--- src/rtl/spi_reg_pkg.sv ---
// Shared definitions for the SPI register-access layer: FSM encoding,
// command-byte field positions and default parameter values.
package spi_reg_pkg;

    typedef enum logic [1:0] {
        ST_IDLE = 2'd0,
        ST_CMD  = 2'd1,
        ST_DATA = 2'd2
    } state_e;

    // Command byte layout: {rw, inc, addr[5:0]}
    localparam int CMD_RW  = 7;
    localparam int CMD_INC = 6;

    localparam logic [7:0] DEFAULT_TX_DEF = 8'h5A;
    localparam logic [5:0] RO_ADDR_DEF    = 6'h3F;

    // Even parity of a byte, available for integrity extensions of the bank.
    function automatic logic byte_parity(input logic [7:0] b);
        return ^b;
    endfunction

endpackage

--- src/rtl/spi_reg_file.sv ---
// Flop-based register array: one synchronous write port, one asynchronous
// read port and a dedicated tap of entry 0. All entries reset to zero.
module spi_reg_file import spi_reg_pkg::*; #(
    parameter int ADDR_W = 6
) (
    input  logic              clk_i,
    input  logic              rst_ni,
    input  logic              we_i,
    input  logic [ADDR_W-1:0] waddr_i,
    input  logic [7:0]        wdata_i,
    input  logic [ADDR_W-1:0] raddr_i,
    output logic [7:0]        rdata_o,
    output logic [7:0]        reg0_o
);

    localparam int DEPTH = 2 ** ADDR_W;

    logic [7:0] mem_q [DEPTH];

    // Storage array: cleared on reset, single write per cycle.
    always_ff @(posedge clk_i or negedge rst_ni) begin
        if (!rst_ni) begin
            for (int i = 0; i < DEPTH; i++) begin
                mem_q[i] <= 8'h00;
            end
        end else if (we_i) begin
            mem_q[waddr_i] <= wdata_i;
        end
    end

    assign rdata_o = mem_q[raddr_i];
    assign reg0_o  = mem_q[0];

endmodule

--- src/rtl/spi_reg_bank.sv ---
// Byte-level register access behind an SPI slave. A frame carries a command
// byte {rw, inc, addr} followed by data bytes; writes update the register
// file, reads preload tx_data for the slave's next byte slot.
module spi_reg_bank import spi_reg_pkg::*; #(
    parameter int                ADDR_W     = 6,
    parameter logic [7:0]        DEFAULT_TX = DEFAULT_TX_DEF,
    parameter logic [ADDR_W-1:0] RO_ADDR    = RO_ADDR_DEF
) (
    input  logic              clk50m,
    input  logic              rst_n,
    input  logic              frame_start,
    input  logic              frame_end,
    input  logic              rx_valid,
    input  logic [7:0]        rx_data,
    output logic [7:0]        tx_data,
    input  logic [7:0]        status_in,
    output logic              wr_strobe,
    output logic [ADDR_W-1:0] wr_addr,
    output logic [7:0]        wr_data,
    output logic [7:0]        ctrl_out
);

    localparam logic [ADDR_W-1:0] ADDR_ONE = {{(ADDR_W-1){1'b0}}, 1'b1};

    state_e              state_q, state_d;
    logic                rw_q, rw_d;
    logic                inc_q, inc_d;
    logic [ADDR_W-1:0]   addr_q, addr_d;
    logic [7:0]          tx_q, tx_d;
    logic                wr_strobe_q, wr_strobe_d;
    logic [ADDR_W-1:0]   wr_addr_q, wr_addr_d;
    logic [7:0]          wr_data_q, wr_data_d;

    logic                we_s;
    logic [ADDR_W-1:0]   rd_addr_s;
    logic [7:0]          rf_rdata_s;
    logic [7:0]          rd_data_s;
    logic [7:0]          reg0_s;

    spi_reg_file #(
        .ADDR_W (ADDR_W)
    ) u_file (
        .clk_i   (clk50m),
        .rst_ni  (rst_n),
        .we_i    (we_s),
        .waddr_i (addr_q),
        .wdata_i (rx_data),
        .raddr_i (rd_addr_s),
        .rdata_o (rf_rdata_s),
        .reg0_o  (reg0_s)
    );

    // Read address for the tx preload: the freshly received command address,
    // the post-increment address of a burst read, or the held address.
    always_comb begin
        rd_addr_s = addr_q;
        if (state_q == ST_CMD) begin
            rd_addr_s = rx_data[ADDR_W-1:0];
        end else if ((state_q == ST_DATA) && inc_q) begin
            rd_addr_s = addr_q + ADDR_ONE;
        end else begin
            rd_addr_s = addr_q;
        end
    end

    assign rd_data_s = (rd_addr_s == RO_ADDR) ? status_in : rf_rdata_s;

    // Frame FSM next-state, command latch, write commit and tx preload.
    always_comb begin
        state_d     = state_q;
        rw_d        = rw_q;
        inc_d       = inc_q;
        addr_d      = addr_q;
        tx_d        = tx_q;
        wr_strobe_d = 1'b0;
        wr_addr_d   = wr_addr_q;
        wr_data_d   = wr_data_q;
        we_s        = 1'b0;

        if (frame_start) begin
            // A new frame always wins: abort whatever was in flight.
            state_d = ST_CMD;
            tx_d    = DEFAULT_TX;
        end else begin
            case (state_q)
                ST_IDLE: begin
                    state_d = ST_IDLE;
                end
                ST_CMD: begin
                    if (rx_valid) begin
                        rw_d    = rx_data[CMD_RW];
                        inc_d   = rx_data[CMD_INC];
                        addr_d  = rx_data[ADDR_W-1:0];
                        state_d = ST_DATA;
                        if (rx_data[CMD_RW]) begin
                            tx_d = DEFAULT_TX;
                        end else begin
                            tx_d = rd_data_s;
                        end
                    end else begin
                        state_d = ST_CMD;
                    end
                end
                ST_DATA: begin
                    if (rx_valid) begin
                        if (rw_q) begin
                            if (addr_q != RO_ADDR) begin
                                we_s        = 1'b1;
                                wr_strobe_d = 1'b1;
                                wr_addr_d   = addr_q;
                                wr_data_d   = rx_data;
                            end else begin
                                we_s        = 1'b0;
                            end
                            if (inc_q) begin
                                addr_d = addr_q + ADDR_ONE;
                            end else begin
                                addr_d = addr_q;
                            end
                        end else begin
                            // rd_addr_s already points at addr+1 for bursts.
                            if (inc_q) begin
                                addr_d = addr_q + ADDR_ONE;
                            end else begin
                                addr_d = addr_q;
                            end
                            tx_d = rd_data_s;
                        end
                    end else begin
                        state_d = ST_DATA;
                    end
                end
                default: begin
                    state_d = ST_IDLE;
                    tx_d    = DEFAULT_TX;
                end
            endcase

            // End of frame after the coincident byte has been processed.
            if (frame_end) begin
                state_d = ST_IDLE;
                tx_d    = DEFAULT_TX;
            end else begin
                tx_d    = tx_d;
            end
        end
    end

    // Control and output registers.
    always_ff @(posedge clk50m or negedge rst_n) begin
        if (!rst_n) begin
            state_q     <= ST_IDLE;
            rw_q        <= 1'b0;
            inc_q       <= 1'b0;
            addr_q      <= {ADDR_W{1'b0}};
            tx_q        <= DEFAULT_TX;
            wr_strobe_q <= 1'b0;
            wr_addr_q   <= {ADDR_W{1'b0}};
            wr_data_q   <= 8'h00;
        end else begin
            state_q     <= state_d;
            rw_q        <= rw_d;
            inc_q       <= inc_d;
            addr_q      <= addr_d;
            tx_q        <= tx_d;
            wr_strobe_q <= wr_strobe_d;
            wr_addr_q   <= wr_addr_d;
            wr_data_q   <= wr_data_d;
        end
    end

    assign tx_data   = tx_q;
    assign wr_strobe = wr_strobe_q;
    assign wr_addr   = wr_addr_q;
    assign wr_data   = wr_data_q;
    assign ctrl_out  = reg0_s;

endmodule

--- config.mk ---
export PLATFORM = asap7
export DESIGN_NAME = spi_reg_bank
export DESIGN_NICKNAME = d
export VERILOG_FILES = /design/src/rtl/spi_reg_pkg.sv /design/src/rtl/spi_reg_file.sv /design/src/rtl/spi_reg_bank.sv
export SDC_FILE = /design/constraint.sdc
export NUM_CORES = 1
export LEC_CHECK = 0
export ABC_CLOCK_PERIOD_IN_PS = 1026
export BUFFER_PORTS_ARGS = -buffer_cell BUFx2_ASAP7_75t_R
export CAP_MARGIN = 15
export CELL_PAD_IN_SITES_DETAIL_PLACEMENT = 1
export CELL_PAD_IN_SITES_GLOBAL_PLACEMENT = 1
export CORE_MARGIN = 1
export CORE_UTILIZATION = 46
export CORNER = TC
export CTS_CLUSTER_DIAMETER = 40
export DETAILED_ROUTE_END_ITERATION = 6
export GPL_TIMING_DRIVEN = 0
export HOLD_SLACK_MARGIN = 3.0
export PLACE_DENSITY = 0.77
export SYNTH_ARGS = -nofsm -noshare
export SYNTH_HDL_FRONTEND = slang
export SYNTH_SLANG_ARGS = --single-unit
--- constraint.sdc ---
# times in ps, capacitances in fF
create_clock -name clk50m -period 1026 [get_ports clk50m]
set_input_delay 205.2 -clock clk50m [delete_from_list [all_inputs] [get_ports clk50m]]
set_output_delay 205.2 -clock clk50m [all_outputs]
set_load 3 [all_outputs]
# [Yosys cells after proc, flatten, opt, wreduce, memory -nomap -nowiden]
# Index checks and enable logic that the tools add are counted.
# Widths: inputs -> output; s select.
[op_classes] n_addsub=1 magnitude_cmp=3 eq_ne=12 n_mux=30 bitwise=3 reduce_logical=8
[op_table] operator="$bwmux 512" count=1
[op_table] operator="$mux 8" count=10
[op_table] operator="$bmux 8 s6" count=1
[op_table] operator="$demux 8 s6" count=1
[op_table] operator="$mux 6" count=5
[op_table] operator="$pmux 8 s3" count=1
[op_table] operator="$ne 4x4->1 const B" count=4
[op_table] operator="$ge 7x7->1 const B" count=2
[op_table] operator="$not 6->7" count=2
[op_table] operator="$pmux 6 s2" count=1
[op_table] operator="$reduce_and 5->1" count=2
[op_table] operator="$mux 2" count=4
[op_table] operator="$lt 7x1->1 const B" count=1
[op_table] operator="$add 6x1->6 const B" count=1
[op_table] operator="$eq 6x6->1 const B" count=1
[op_table] operator="$ne 2x2->1 const B" count=3
[op_table] operator="$ne 6x6->1 const B" count=1
[op_table] operator="$mux 1" count=5
[op_table] operator="$pmux 2 s2" count=1
[op_table] operator="$reduce_and 4->1" count=1
[op_table] operator="$ne 3x3->1 const B" count=1
[op_table] operator="$reduce_and 3->1" count=1
[op_table] operator="$eq 2x1->1 const B" count=1
[op_table] operator="$eq 2x2->1 const B" count=1
[op_table] operator="other kinds (4)" count=5
[totals] ff_bits=545 inputBits=21 out_inout_bits=31

# [Logic depth before layout (Yosys ltp)]
# Gate-level depths: netlist of the first run.
[depth] depth_word=14 ltp_mapped=14

# [Cells and area by module]
# Synthesis of the first run repeated with hierarchy kept, for this count alone.
[unflattened] cells_unflattened=2983 area_unflattened_um2=419.831
[by_module_without_submodules] module="spi_reg_file" instances=1 cells_per_inst=2755 area_per_inst_um2=389.446 seq_area_each_um2=194.089
[by_module_without_submodules] module="spi_reg_bank" instances=1 cells_per_inst=228 area_per_inst_um2=30.385 seq_area_each_um2=12.510

# [Least setup slack after synthesis of the first run]
# OpenSTA, ideal clock, no wires.
[synth_timing] path_kind="in2reg" startpoint="input port rx_valid" endpoint="register u_file.mem_q[221] (netlist name)" arrival_time_ps=520.5 t_required_ps=1007.1 setup_slack_ps=486.7 stages=12 cell_sequence="INVx1 OR2x2 OR3x1 BUFx3 OR2x2 INVx2 AND4x1 BUFx3 NAND2x1 BUFx2 NAND2x1 OA21x2"
[synth_between] elab_chain_cells=3
[synth_lines] element="start: declaration" line="spi_reg_bank.sv:13" rtl="input logic rx_valid,"
[synth_lines] element="$mux 1" line="spi_reg_bank.sv:105" rtl="if (rx_valid) begin"
[synth_lines] element="$mux 1" line="spi_reg_bank.sv:85" rtl="case (state_q)"
[synth_lines] element="$mux 1" line="spi_reg_bank.sv:80" rtl="if (frame_start) begin"
[synth_lines] element="end signal: indexed assignment" line="spi_reg_file.sv:27" rtl="mem_q[waddr_i] <= wdata_i;"
[synth_lines] element="end: declaration" line="spi_reg_file.sv:18" rtl="logic [7:0] mem_q [DEPTH];"
# Every way passes these cells.
# A chain may end at the register's enable or synchronous reset.

# [Worst setup path after layout of the first run]
[layout_timing] startpoint="register addr_q[1]" endpoint="register tx_q[5], in the netlist tx_data[5]"
[layout_between] elab_chain_cells=13 word_cells_on_any_way=16
[layout_lines] element="start: declaration" line="spi_reg_bank.sv:28" rtl="logic [ADDR_W-1:0] addr_q, addr_d;"
[layout_lines] element="start signal: assignment" line="spi_reg_bank.sv:155" rtl="addr_q <= {ADDR_W{1'b0}};"
[layout_lines] element="start signal: assignment" line="spi_reg_bank.sv:164" rtl="addr_q <= addr_d;"
[layout_lines] element="$add 6x1->6" line="spi_reg_bank.sv:60" rtl="rd_addr_s = addr_q + ADDR_ONE;"
[layout_lines] element="$mux 6 (*)" line="spi_reg_bank.sv:59" rtl="end else if ((state_q == ST_DATA) && inc_q) begin"
[layout_lines] element="$mux 6 (*)" line="spi_reg_bank.sv:57" rtl="if (state_q == ST_CMD) begin"
[layout_lines] element="$not 6->7 (not written as such)" line="spi_reg_file.sv:31" rtl="assign rdata_o = mem_q[raddr_i];"
[layout_lines] element="$bmux 8 s6" line="spi_reg_file.sv:31"
[layout_lines] element="$mux 8 (not written as such) (2 in series)" line="spi_reg_file.sv:31"
[layout_lines] element="$mux 8 (*)" line="spi_reg_bank.sv:66" rtl="assign rd_data_s = (rd_addr_s == RO_ADDR) ? status_in : rf_rdata_s;"
[layout_lines] element="$mux 8 (on tied branches)" line="spi_reg_bank.sv:106, spi_reg_bank.sv:95"
[layout_lines] element="$mux 8 (on tied branches)" line="spi_reg_bank.sv:105, spi_reg_bank.sv:90"
[layout_lines] element="$pmux 8 s3 (*)" line="spi_reg_bank.sv:85"
[layout_lines] element="$mux 8 (*)" line="spi_reg_bank.sv:140" rtl="if (frame_end) begin"
[layout_lines] element="$mux 8 (*)" line="spi_reg_bank.sv:80"
[layout_lines] element="end signal: assignment" line="spi_reg_bank.sv:165" rtl="tx_q <= tx_d;"
[layout_lines] element="end: declaration" line="spi_reg_bank.sv:29" rtl="logic [7:0] tx_q, tx_d;"
# Every way passes the cells marked *; elsewhere a longest branch is shown, timed or not. The select of a mux whose other input is x is not followed.

==> results of run 1 <==
-- placed cells by master (no fill, tap or decap), types with 30 or more instances in the layout --
cell type    count
OA22x2          30
AO21x1         288
NAND2x1        492
OR2x2           32
BUFx2          309
NOR2x1          79
OA211x2         67
INVx1           53
TIEHIx1        537
OA21x2         465
OR3x1           62
AND2x2          40
AND3x1         232
AO221x1         47
DFFASRHQNx1    537
-- kinds of logic after synthesis --
group	after synthesis	share of synthesized area, %
buf+inv	344	5.72
compound gates	1007	25.5
flops	537	48.4
xor+xnor	2	0.0762
other cells	1	0.0104
simple gates	969	20.3
-- registers in the layout, indices dropped and copies added, names as in the netlist --
signal         flops
u_file.mem_q     496
tx_data            8
u_file.reg0_o      8
wr_data            8
addr_q             6
wr_addr            6
state_q            2
inc_q              1
rw_q               1
wr_strobe          1
-- power by group --
part           internal (mW)  switching (mW)  leakage [nW]  total (mW)
combinational          0.119           0.244           261       0.363
sequential             0.548          0.0149           108       0.563
clock                  0.231           0.234          18.4       0.465
total                  0.898           0.493           387        1.39
-- per-stage QoR --
step	instances	instance area, µm²	utilization [%]
final	3784	471	52.1
after global routing	3784	471	52.1
after CTS	3784	471	52.1
after detailed placement	3730	459	50.7
after global placement	3724	456	50.4
after floorplan	3396	444	-
-- worst max-delay path: cells and delay by family (launching register included) --
family / cells / cell delay [ps]
buf+inv: 4 / 168
simple gates: 3 / 105
compound gates: 5 / 179
flops: 1 / 68
-- layer usage --
layer / GRT usage, % / vias to the layer above / routed length, µm
M1: - / 10600 / -
M2: 39.8 / 19900 / 4880
M3: 37.5 / 4016 / 7960
M4: 11.9 / 578 / 3460
M5: 5.77 / 61 / 848
M6: 0.804 / 0 / 111
M7: 0 / - / 0
-- cell type report --
class / instances / area, µm² / share of cell area (%)
inverters: 58 / 2.64 / 0.560
well taps: 278 / 8.11 / 1.72
repair buffers: 56 / 6.37 / 1.35
plain buffers: 286 / 21.4 / 4.55
flip-flops and latches: 537 / 204 / 43.2
tie cells: 537 / 23.5 / 4.99
multi-input cells: 1978 / 193 / 41.0
clock buffers: 41 / 11.0 / 2.34
clock inverters: 13 / 1.15 / 0.245
-- worst min path at each step --
| stage | from | endpoint | slack, ps | cells after the start |
|---|---|---|---|---|
| 2_1_floorplan | tx_data[1] | tx_data[1] | 55 | 1 |
| 3_3_place_gp | wr_addr[3] | wr_addr[3] | 59 | 1 |
| 3_5_place_dp | wr_addr[3] | wr_addr[3] | 60 | 1 |
| 4_1_cts | wr_addr[3] | wr_addr[3] | 59 | 1 |
| 5_1_grt | wr_addr[3] | wr_addr[3] | 62 | 1 |
| 6_report | wr_addr[3] | wr_addr[3] | 59 | 1 |
==> results.py, run 1 <==
metrics = {
    "synth": {
        "yosysMostFrequentCell": "DFFASRHQNx1",
        "synth_cell_types": 41,
        "yosys_warnings": 1,
        "syn_area_um2": 421,
        "synth_area_leaders": "DFFASRHQNx1 48%, OA21x2 11%, NAND2x1 10%",
        "synthTopCellsByCount": "537 x DFFASRHQNx1, 492 x NAND2x1, 465 x OA21x2",
        "synth_top_area_share_pct": 48.4,
        "ys_seq_area_share_pct": 48.4,
        "synth_top_area_cell": "DFFASRHQNx1",
        "synth_cells": 2860,
        "avgSynthCellArea_um2": 0.147,
        "synthArstFlopShare_pct": 100,
        "yosys_register_bits": 537,
        "synth_flop_cell": "DFFASRHQNx1",
    },
    "drt": {
        "remaining_drc_errors": 0,
        "routed_wl_mm": 17.3,
        "antenna_left": 0,
        "dr.pass1.iters": 5,
        "drtIter0Drc": 1041,
        "wl_per_cell_um": 4.56,
        "vias": 35200,
        "avgViaCountPerCell": 9.30,
    },
    "critical_path": {
        "worst_ep_required_time_ps": 1117,
        "end_kind": "flop",
        "path_cells": "BUFx3, INVx3, NAND2x1, AO21x1, BUFx2, NAND3x1, BUFx2, OA22x2, OA211x2, OR3x1, OA211x2, OAI21x1",
        "timing.rr.end": "tx_data[5]",
        "reg2reg_depth": 12,
        "slowest_stage": "DFFASRHQNx1",
        "arrival_ps": 655,
        "worstReg2RegStart": "addr_q[1]",
        "startpoint": "addr_q[1]",
        "endpoint": "tx_data[5]",
        "crit_type": "flop to flop",
        "cp-start-kind": "flop",
        "path_max_fanout": 10,
        "slowest_delay_ps": 68,
        "reg2reg_setup_slack_ps": 462,
    },
    "placed_design": {
        "detailedPlacementHpwl_mm": 12.1,
        "gp_congestion": 0.749,
        "pre_cts_ws_ps": 384,
        "port-buffer-count": 50,
    },
    "floorplanning": {
        "dieArea_um2": 1040,
        "rows": 111,
        "core_um2": 905,
        "chipWidth_um": 32.2,
        "initial_core_util_pct": 46.5,
        "ios": 52,
        "dieHeight_um": 32.2,
    },
    "timing": {
        "min_period_over_period_pct": 55.0,
        "worstMarginPinSlew_ps": 283,
        "maxSlewViolCount": 0,
        "worst_hold_slack_ps": 59.3,
        "max_freq_ghz": 1.77,
        "setup_ws_ps": 462,
        "max-slew-margin-rel_pct": 11.4,
        "hold_viol": 0,
        "setup_violations": 0,
        "min_period_ps": 564,
        "rsz0062_at_grt": "no",
        "fin_tns_setup_ps": 0,
        "fin_skew_ps": 15.0,
    },
    "clock_tree": {
        "path_clk_slew_ps": 19,
        "cts-root-to-sink-buffers": 3,
        "cts_root_buffer": "BUFx8",
        "worstSkewPairLatency_ps": 112,
        "h-tree-depth": 1,
        "postCtsHoldBufs": 0,
        "cts_buffers": 30,
        "cts_tree": "done",
        "cts_sinks": 537,
        "cts_resized": 0,
        "cts_setup_buffers": 0,
    },
    "status": {
        "outcome": "complete, no violations",
    },
    "grt": {
        "grt_max_degree": 100,
        "grt-ovfl-total": 0,
        "grt_pass1_vias": 29700,
        "grt_pass1_wl_mm": 22.8,
        "grt_util_all_layers_pct": 19.3,
    },
    "pwr": {
        "power.density_nw_per_um2": 2950,
        "ir_drop_mv": 1.79,
        "power.leakage_nw": 387,
        "finalPower_mw": 1.39,
    },
    "final_layout": {
        "antennaDiodeCount": 0,
        "drive_gt1_share_pct": 29.9,
        "syn2layout_area_growth_pct": 11.9,
        "fill_cells": 6044,
        "nets": 3505,
    },
    "worst_hold_path": {
        "hold_class": "flop to flop",
    },
    "flow_run": {
        "drv_cap": 0,
    },
}
(Power assumes the default switching activity.)
==> run 2, diff against run 1 <==
--- a/config.mk
+++ b/config.mk
@@ -5,7 +5,8 @@
 export SDC_FILE = /design/constraint.sdc
 export NUM_CORES = 1
 export LEC_CHECK = 0
-export ABC_CLOCK_PERIOD_IN_PS = 1026
+export ABC_AREA = 1
+export ABC_CLOCK_PERIOD_IN_PS = 500
 export BUFFER_PORTS_ARGS = -buffer_cell BUFx2_ASAP7_75t_R
 export CAP_MARGIN = 15
 export CELL_PAD_IN_SITES_DETAIL_PLACEMENT = 1
@@ -17,7 +18,7 @@
 export DETAILED_ROUTE_END_ITERATION = 6
 export GPL_TIMING_DRIVEN = 0
 export HOLD_SLACK_MARGIN = 3.0
-export PLACE_DENSITY = 0.77
+export PLACE_DENSITY = 0.8
 export SYNTH_ARGS = -nofsm -noshare
 export SYNTH_HDL_FRONTEND = slang
 export SYNTH_SLANG_ARGS = --single-unit
==> constraint.sdc (replaced) <==
# times in ps, capacitances in fF
create_clock -name clk50m -period 500 [get_ports clk50m]
set_input_delay 100 -clock clk50m [delete_from_list [all_inputs] [get_ports clk50m]]
set_output_delay 100 -clock clk50m [all_outputs]
set_load 3 [all_outputs]
==> run 2 against run 1 <==
Compared with the run above:
- the run now ends with negative setup slack unresolved
- clock skew shrank 1.1 ps
- combinational power grew 140%
- worst hold slack lost 48 ps
- critical path depth grew 3
- sequential share of layout area shrank 2.5 points
- area after synthesis grew 6.0%
- cell count grew 9.6%
- via count shrank 1.2%
- non-clock buffer count shrank 12
- critical endpoint is now tx_data[3]
- largest cell class is now multi-input combinational cells
==> results.py, run 2 <==
metrics = {
    "critical_path": {
        "arrival_ps": 586,
        "end_kind": "flop",
        "cp-start-kind": "flop",
        "worst_ep_required_time_ps": 583,
        "path_max_fanout": 10,
        "reg2reg_depth": 15,
        "crit_type": "flop to flop",
    },
    "worst_hold_path": {
        "hold_class": "input pin to flop",
        "hold-path-cell-count": 2,
    },
    "floorplanning": {
        "chipWidth_um": 33.1,
        "ios": 52,
        "dieHeight_um": 33.1,
        "dieArea_um2": 1100,
        "initial_core_util_pct": 46.2,
        "core_um2": 966,
        "rows": 115,
    },
    "drt": {
        "avgViaCountPerCell": 8.38,
        "wl_m4_mm": 2.85,
        "routed_wl_mm": 16.2,
        "m3_length_mm": 7.66,
        "remaining_drc_errors": 0,
        "drtIter0Drc": 931,
        "vias": 34700,
        "wl_per_cell_um": 3.91,
        "wl_m2_mm": 5.07,
        "antenna_left": 0,
        "dr.pass1.iters": 4,
    },
    "clock_tree": {
        "path_clk_slew_ps": 18,
        "cts_sinks": 537,
        "cts_tree": "done",
        "cts-root-to-sink-buffers": 3,
        "postCtsHoldBufs": 0,
        "cts_root_buffer": "BUFx8",
        "h-tree-depth": 1,
        "worstSkewPairLatency_ps": 111,
        "cts_buffers": 31,
    },
    "final_layout": {
        "nets": 3857,
        "syn2layout_area_growth_pct": 12.1,
        "drive_gt1_share_pct": 19.4,
        "largest_reg_flops": 496,
        "regMostFlops": "u_file.mem_q",
        "fill_cells": 6612,
        "antennaDiodeCount": 0,
        "final_cell_mix": "537 x DFFASRHQNx1, 537 x TIEHIx1, 445 x NAND2x1",
        "fin_util_pct": 51.8,
    },
    "synth": {
        "synthTopCellsByCount": "537 x DFFASRHQNx1, 445 x NAND2x1, 422 x NOR2x1",
        "yosys_register_bits": 537,
        "yosysMostFrequentCell": "DFFASRHQNx1",
        "synth_flop_cell": "DFFASRHQNx1",
        "synth_top_area_share_pct": 45.6,
        "synth_cell_types": 35,
        "avgSynthCellArea_um2": 0.140,
        "ys_seq_area_share_pct": 45.6,
        "synth_cells": 3190,
        "synthArstFlopShare_pct": 100,
        "synth_area_leaders": "DFFASRHQNx1 46%, NAND2x1 8.7%, NOR2x1 8.3%",
        "syn_area_um2": 446,
        "synth_top_area_cell": "DFFASRHQNx1",
        "yosys_warnings": 1,
    },
    "status": {
        "failed_checks": "negative setup slack",
        "outcome": "complete, but fails checks",
    },
    "timing": {
        "maxSlewViolCount": 0,
        "setup_violations": 2,
        "setup_ws_ps": -3.21,
        "fin_skew_ps": 13.9,
        "max_freq_ghz": 1.99,
        "hold_viol": 0,
        "max-slew-margin-rel_pct": 36.0,
        "min_period_over_period_pct": 101,
        "worstMarginPinSlew_ps": 205,
        "worst_hold_slack_ps": 11.5,
        "fin_tns_setup_ps": -3.85,
        "min_period_ps": 503,
    },
    "placed_design": {
        "gp_congestion": 0.649,
        "detailedPlacementHpwl_mm": 11.0,
        "port-buffer-count": 49,
    },
    "grt": {
        "grt_pass1_wl_mm": 21.8,
        "grt_max_degree": 88,
        "grt-ovfl-total": 0,
        "grt_util_all_layers_pct": 17.3,
        "grt_pass1_vias": 29300,
    },
    "pwr": {
        "ir_drop_mv": 2.92,
        "power.leakage_nw": 394,
        "power.density_nw_per_um2": 5600,
    },
    "flow_run": {
        "drv_cap": 0,
    },
}
[run 2: cell types whose count changed in the layout (fill, tap and decap cells not counted), moves of 71 or more]
| cell | delta |
|---|---|
| INVx1 | +213 |
| BUFx2 | -128 |
| AND3x1 | -162 |
| OA21x2 | -186 |
| AO21x1 | +130 |
| BUFx3 | +71 |
| NOR2x1 | +344 |
| AOI21x1 | +121 |
| OAI21x1 | +170 |
[run 2: final cells by class]
cell class,instances,area [µm²],area share [%]
Buffer,254,22.5,4.49
Clock buffer,50,12.5,2.49
Clock inverter,5,0.437,0.0874
Inverter,274,12.2,2.44
Multi-Input combinational cell,2125,209,41.7
Sequential cell,537,204,40.7
Tap cell,288,8.40,1.68
Tie cell,537,23.5,4.70
Timing Repair Buffer,76,8.54,1.71
[run 2: worst max-delay path: stages, from the launching register on]
cell and delay, ps:
DFFASRHQNx1 61, BUFx6f 27, NOR2x2 18, NAND2x2 23
NOR2x1 25, XOR2x2 43, NAND2x1 11, AOI22x1 15
BUFx3 41, INVx2 33, BUFx3 49, AOI21x1 25
OAI21x1 26, NAND2x1 27, AOI21x1 14, AOI21x1 16
[run 2: metrics by stage]
step                power (mW)  instance area (µm²)  std cells  setup WS, ps
global placement          1.80                  482       4063         -1050
finish                    2.80                  500       4146         -3.21
CTS                       2.76                  498       4130         0.756
global route              2.83                  500       4146        -0.334
floorplan                 1.53                  470       3726          83.8
detailed placement        1.79                  485       4070         -44.9
[run 2: metal layers]
metal  GRT usage, %  part of all wire [%]  vias to the layer above
M6                0                 0.055                        4
M3             34.3                    47                     3333
M5             4.37                   4.0                       20
M2             38.9                    31                    20000
M7                0                     0                        -
M1                -                     -                    11100
M4             7.59                    18                      380
[run 2: worst paths after layout]
kind	start	to	slack, ps
worst max-delay path	addr_q[0]	tx_data[3]	-3
worst min-delay path	frame_start	state_q[0]	12
worst max register to register	addr_q[0]	tx_data[3]	-3
worst min register to register	tx_data[4]	tx_data[4]	70
max in group asynchronous	rst_n	u_file.mem_q[463]	252
min in group asynchronous	rst_n	u_file.mem_q[304]	15
[run 2: timing repair]
item,CTS,global route
gates cloned,0,1
pin swaps,1,4
setup buffers,5,15
setup endpoints to repair,8,8
gates resized for setup,9,18
[run 2: cells by family (layout without fill, tap and decap cells)]
logic type	after synthesis	in the layout	synth area share (%)
simple gates	1040	1041	21.4
other cells	1	537	0.00980
buf+inv	528	659	7.63
flops	537	537	45.6
xor+xnor	3	3	0.108
compound gates	1081	1081	25.2
[run 2: where the power goes]
group	total [mW]	switching, mW	internal, mW
sequential	0.949	0.00911	0.940
clock	0.995	0.473	0.522
combinational	0.858	0.628	0.229
==> run 3, diff against run 2 <==
--- a/config.mk
+++ b/config.mk
@@ -11,7 +11,7 @@
 export CAP_MARGIN = 15
 export CELL_PAD_IN_SITES_DETAIL_PLACEMENT = 1
 export CELL_PAD_IN_SITES_GLOBAL_PLACEMENT = 1
-export CORE_MARGIN = 1
+export CORE_MARGIN = 2
 export CORE_UTILIZATION = 46
 export CORNER = TC
 export CTS_CLUSTER_DIAMETER = 40
==> run 3 against run 2 <==
Compared with the run above:
- the flow still finishes with violations (negative setup slack)
- total power increased by 3.4%
- critical endpoint is now tx_data[5]
- largest cell class unchanged
- flip-flop and latch count did not move
- combinational power is 0.6% higher
- largest power group unchanged
==> results.py, run 3 (synthesis gave the netlist of run 2 again) <==
metrics = {
    "drt": {
        "wl_m2_mm": 5.03,
        "antenna_left": 0,
        "dr.pass1.iters": 4,
        "routed_wl_mm": 16.4,
        "wl_per_cell_um": 3.96,
        "avgViaCountPerCell": 8.50,
        "wl_m4_mm": 3.04,
        "remaining_drc_errors": 0,
        "drtIter0Drc": 873,
        "vias": 35300,
        "m3_length_mm": 7.77,
    },
    "clock_tree": {
        "worstSkewPairLatency_ps": 99,
        "cts-root-to-sink-buffers": 3,
        "cts_tree": "done",
        "cts_sinks": 537,
        "postCtsHoldBufs": 0,
        "h-tree-depth": 2,
        "cts_buffers": 34,
        "path_clk_slew_ps": 18,
        "cts_root_buffer": "BUFx8",
    },
    "grt": {
        "grt_util_all_layers_pct": 15.4,
        "grt_max_degree": 95,
        "grt_pass1_vias": 29200,
        "grt_pass1_wl_mm": 21.9,
        "grt-ovfl-total": 0,
    },
    "pwr": {
        "power.density_nw_per_um2": 5770,
        "power.leakage_nw": 397,
        "ir_drop_mv": 3.47,
    },
    "floorplanning": {
        "ios": 52,
        "core_um2": 956,
        "chipWidth_um": 35.1,
        "dieArea_um2": 1240,
        "rows": 114,
        "initial_core_util_pct": 46.7,
        "dieHeight_um": 35.1,
    },
    "timing": {
        "worstMarginPinSlew_ps": 298,
        "min_period_ps": 501,
        "fin_skew_ps": 10.4,
        "min_period_over_period_pct": 100,
        "rsz0062_at_grt": "yes",
        "maxSlewViolCount": 0,
        "hold_viol": 0,
        "max-slew-margin-rel_pct": 6.85,
        "setup_violations": 1,
        "max_freq_ghz": 2.00,
        "setup_ws_ps": -1.08,
    },
    "critical_path": {
        "timing.rr.end": "tx_data[5]",
        "reg2reg_depth": 16,
        "end_kind": "flop",
        "crit_type": "flop to flop",
        "worstReg2RegStart": "state_q[0]",
        "cpLargestDelayFamily": "compound AO/OA/AOI/OAI gates",
        "reg2reg_setup_slack_ps": -1,
        "slowest_stage": "DFFASRHQNx1",
        "path_max_fanout": 10,
        "path_buf_inv": 4,
        "slowest_delay_ps": 74,
        "arrival_ps": 577,
        "worst_ep_required_time_ps": 575,
        "path_cells": "INVx1, NAND2x2, BUFx3, NOR2x1, AOI21x1, NAND2x1, BUFx4f, BUFx3, NAND2x1, AND3x1, OAI21x1, AOI21x1, OAI21x1, AOI21x1, OAI21x1, NAND2x1",
        "cp-start-kind": "flop",
    },
    "status": {
        "outcome": "complete, but fails checks",
        "failed_checks": "negative setup slack",
    },
    "final_layout": {
        "nets": 3861,
        "syn2layout_area_growth_pct": 12.4,
        "regMostFlops": "u_file.mem_q",
        "drive_gt1_share_pct": 19.6,
        "largest_reg_flops": 496,
        "fin_util_pct": 52.5,
        "final_cell_mix": "537 x DFFASRHQNx1, 537 x TIEHIx1, 445 x NAND2x1",
        "antennaDiodeCount": 0,
        "instances_no_fill": 4151,
    },
    "flow_run": {
        "drv_cap": 0,
    },
    "worst_hold_path": {
        "hold_class": "input pin to asynchronous set/reset pin",
    },
    "placed_design": {
        "port-buffer-count": 49,
        "detailedPlacementHpwl_mm": 11.1,
        "dp_cells": 4067,
        "gp_congestion": 0.651,
    },
}
## run 3: changes by cell type in the layout (fill, tap and decap cells not counted), sizes merged
cell	delta
BUF	+7
## run 3: report_power, final
| part | switching, mW | internal, mW |
|---|---|---|
| sequential | 0.00959 | 0.942 |
| clock | 0.488 | 0.596 |
| combinational | 0.632 | 0.230 |
## run 3: cell type report
type,count,area [µm²]
fillers,6536,454
clock buffers,56,14.3
well taps,286,8.34
plain buffers,254,22.6
repair buffers,77,8.28
flip-flops and latches,537,204
multi-input cells,2125,209
inverters,274,12.2
clock inverters,5,0.408
tie cells,537,23.5
## run 3: worst max path at each step
stage,startpoint,slack (ps),cells past startpoint,end
6_report,state_q[0],-1,16,tx_data[5]
5_1_grt,state_q[1],-4,14,tx_data[0]
4_1_cts,inc_q,-3,13,tx_data[1]
3_5_place_dp,rx_data[0],-56,14,tx_data[6]
3_3_place_gp,rst_n,-1048,1,tx_data[1]
2_1_floorplan,state_q[1],84,16,tx_data[3]
## run 3: repair_timing
action	CTS	global route
hold endpoints to repair	0	0
endpoints found under the setup margin	8	8
setup buffers	7	15
gates cloned	0	1
gates resized for setup	9	24
pin swaps	3	5
## run 3: layer usage
metal	track usage (%)	part of all wire [%]
M2	33.8	31
M3	30.8	47
M4	7.71	18
M5	3.23	3.4
M6	0.0247	0.12
M7	0.0856	0.061
## run 3: per-stage QoR
step	hold slack (ps)	cell area, µm²	setup WS, ps	setup TNS, ps	total power [mW]
2_1_floorplan	68.0	470	83.8	0	1.53
6_report	9.52	502	-1.08	-1.08	2.90
3_3_place_gp	69.7	482	-1048	-333903	1.80
4_1_cts	8.97	500	-3.07	-3.07	2.85
5_1_grt	6.48	502	-3.88	-9.16	2.93
3_5_place_dp	70.1	484	-55.8	-353	1.79
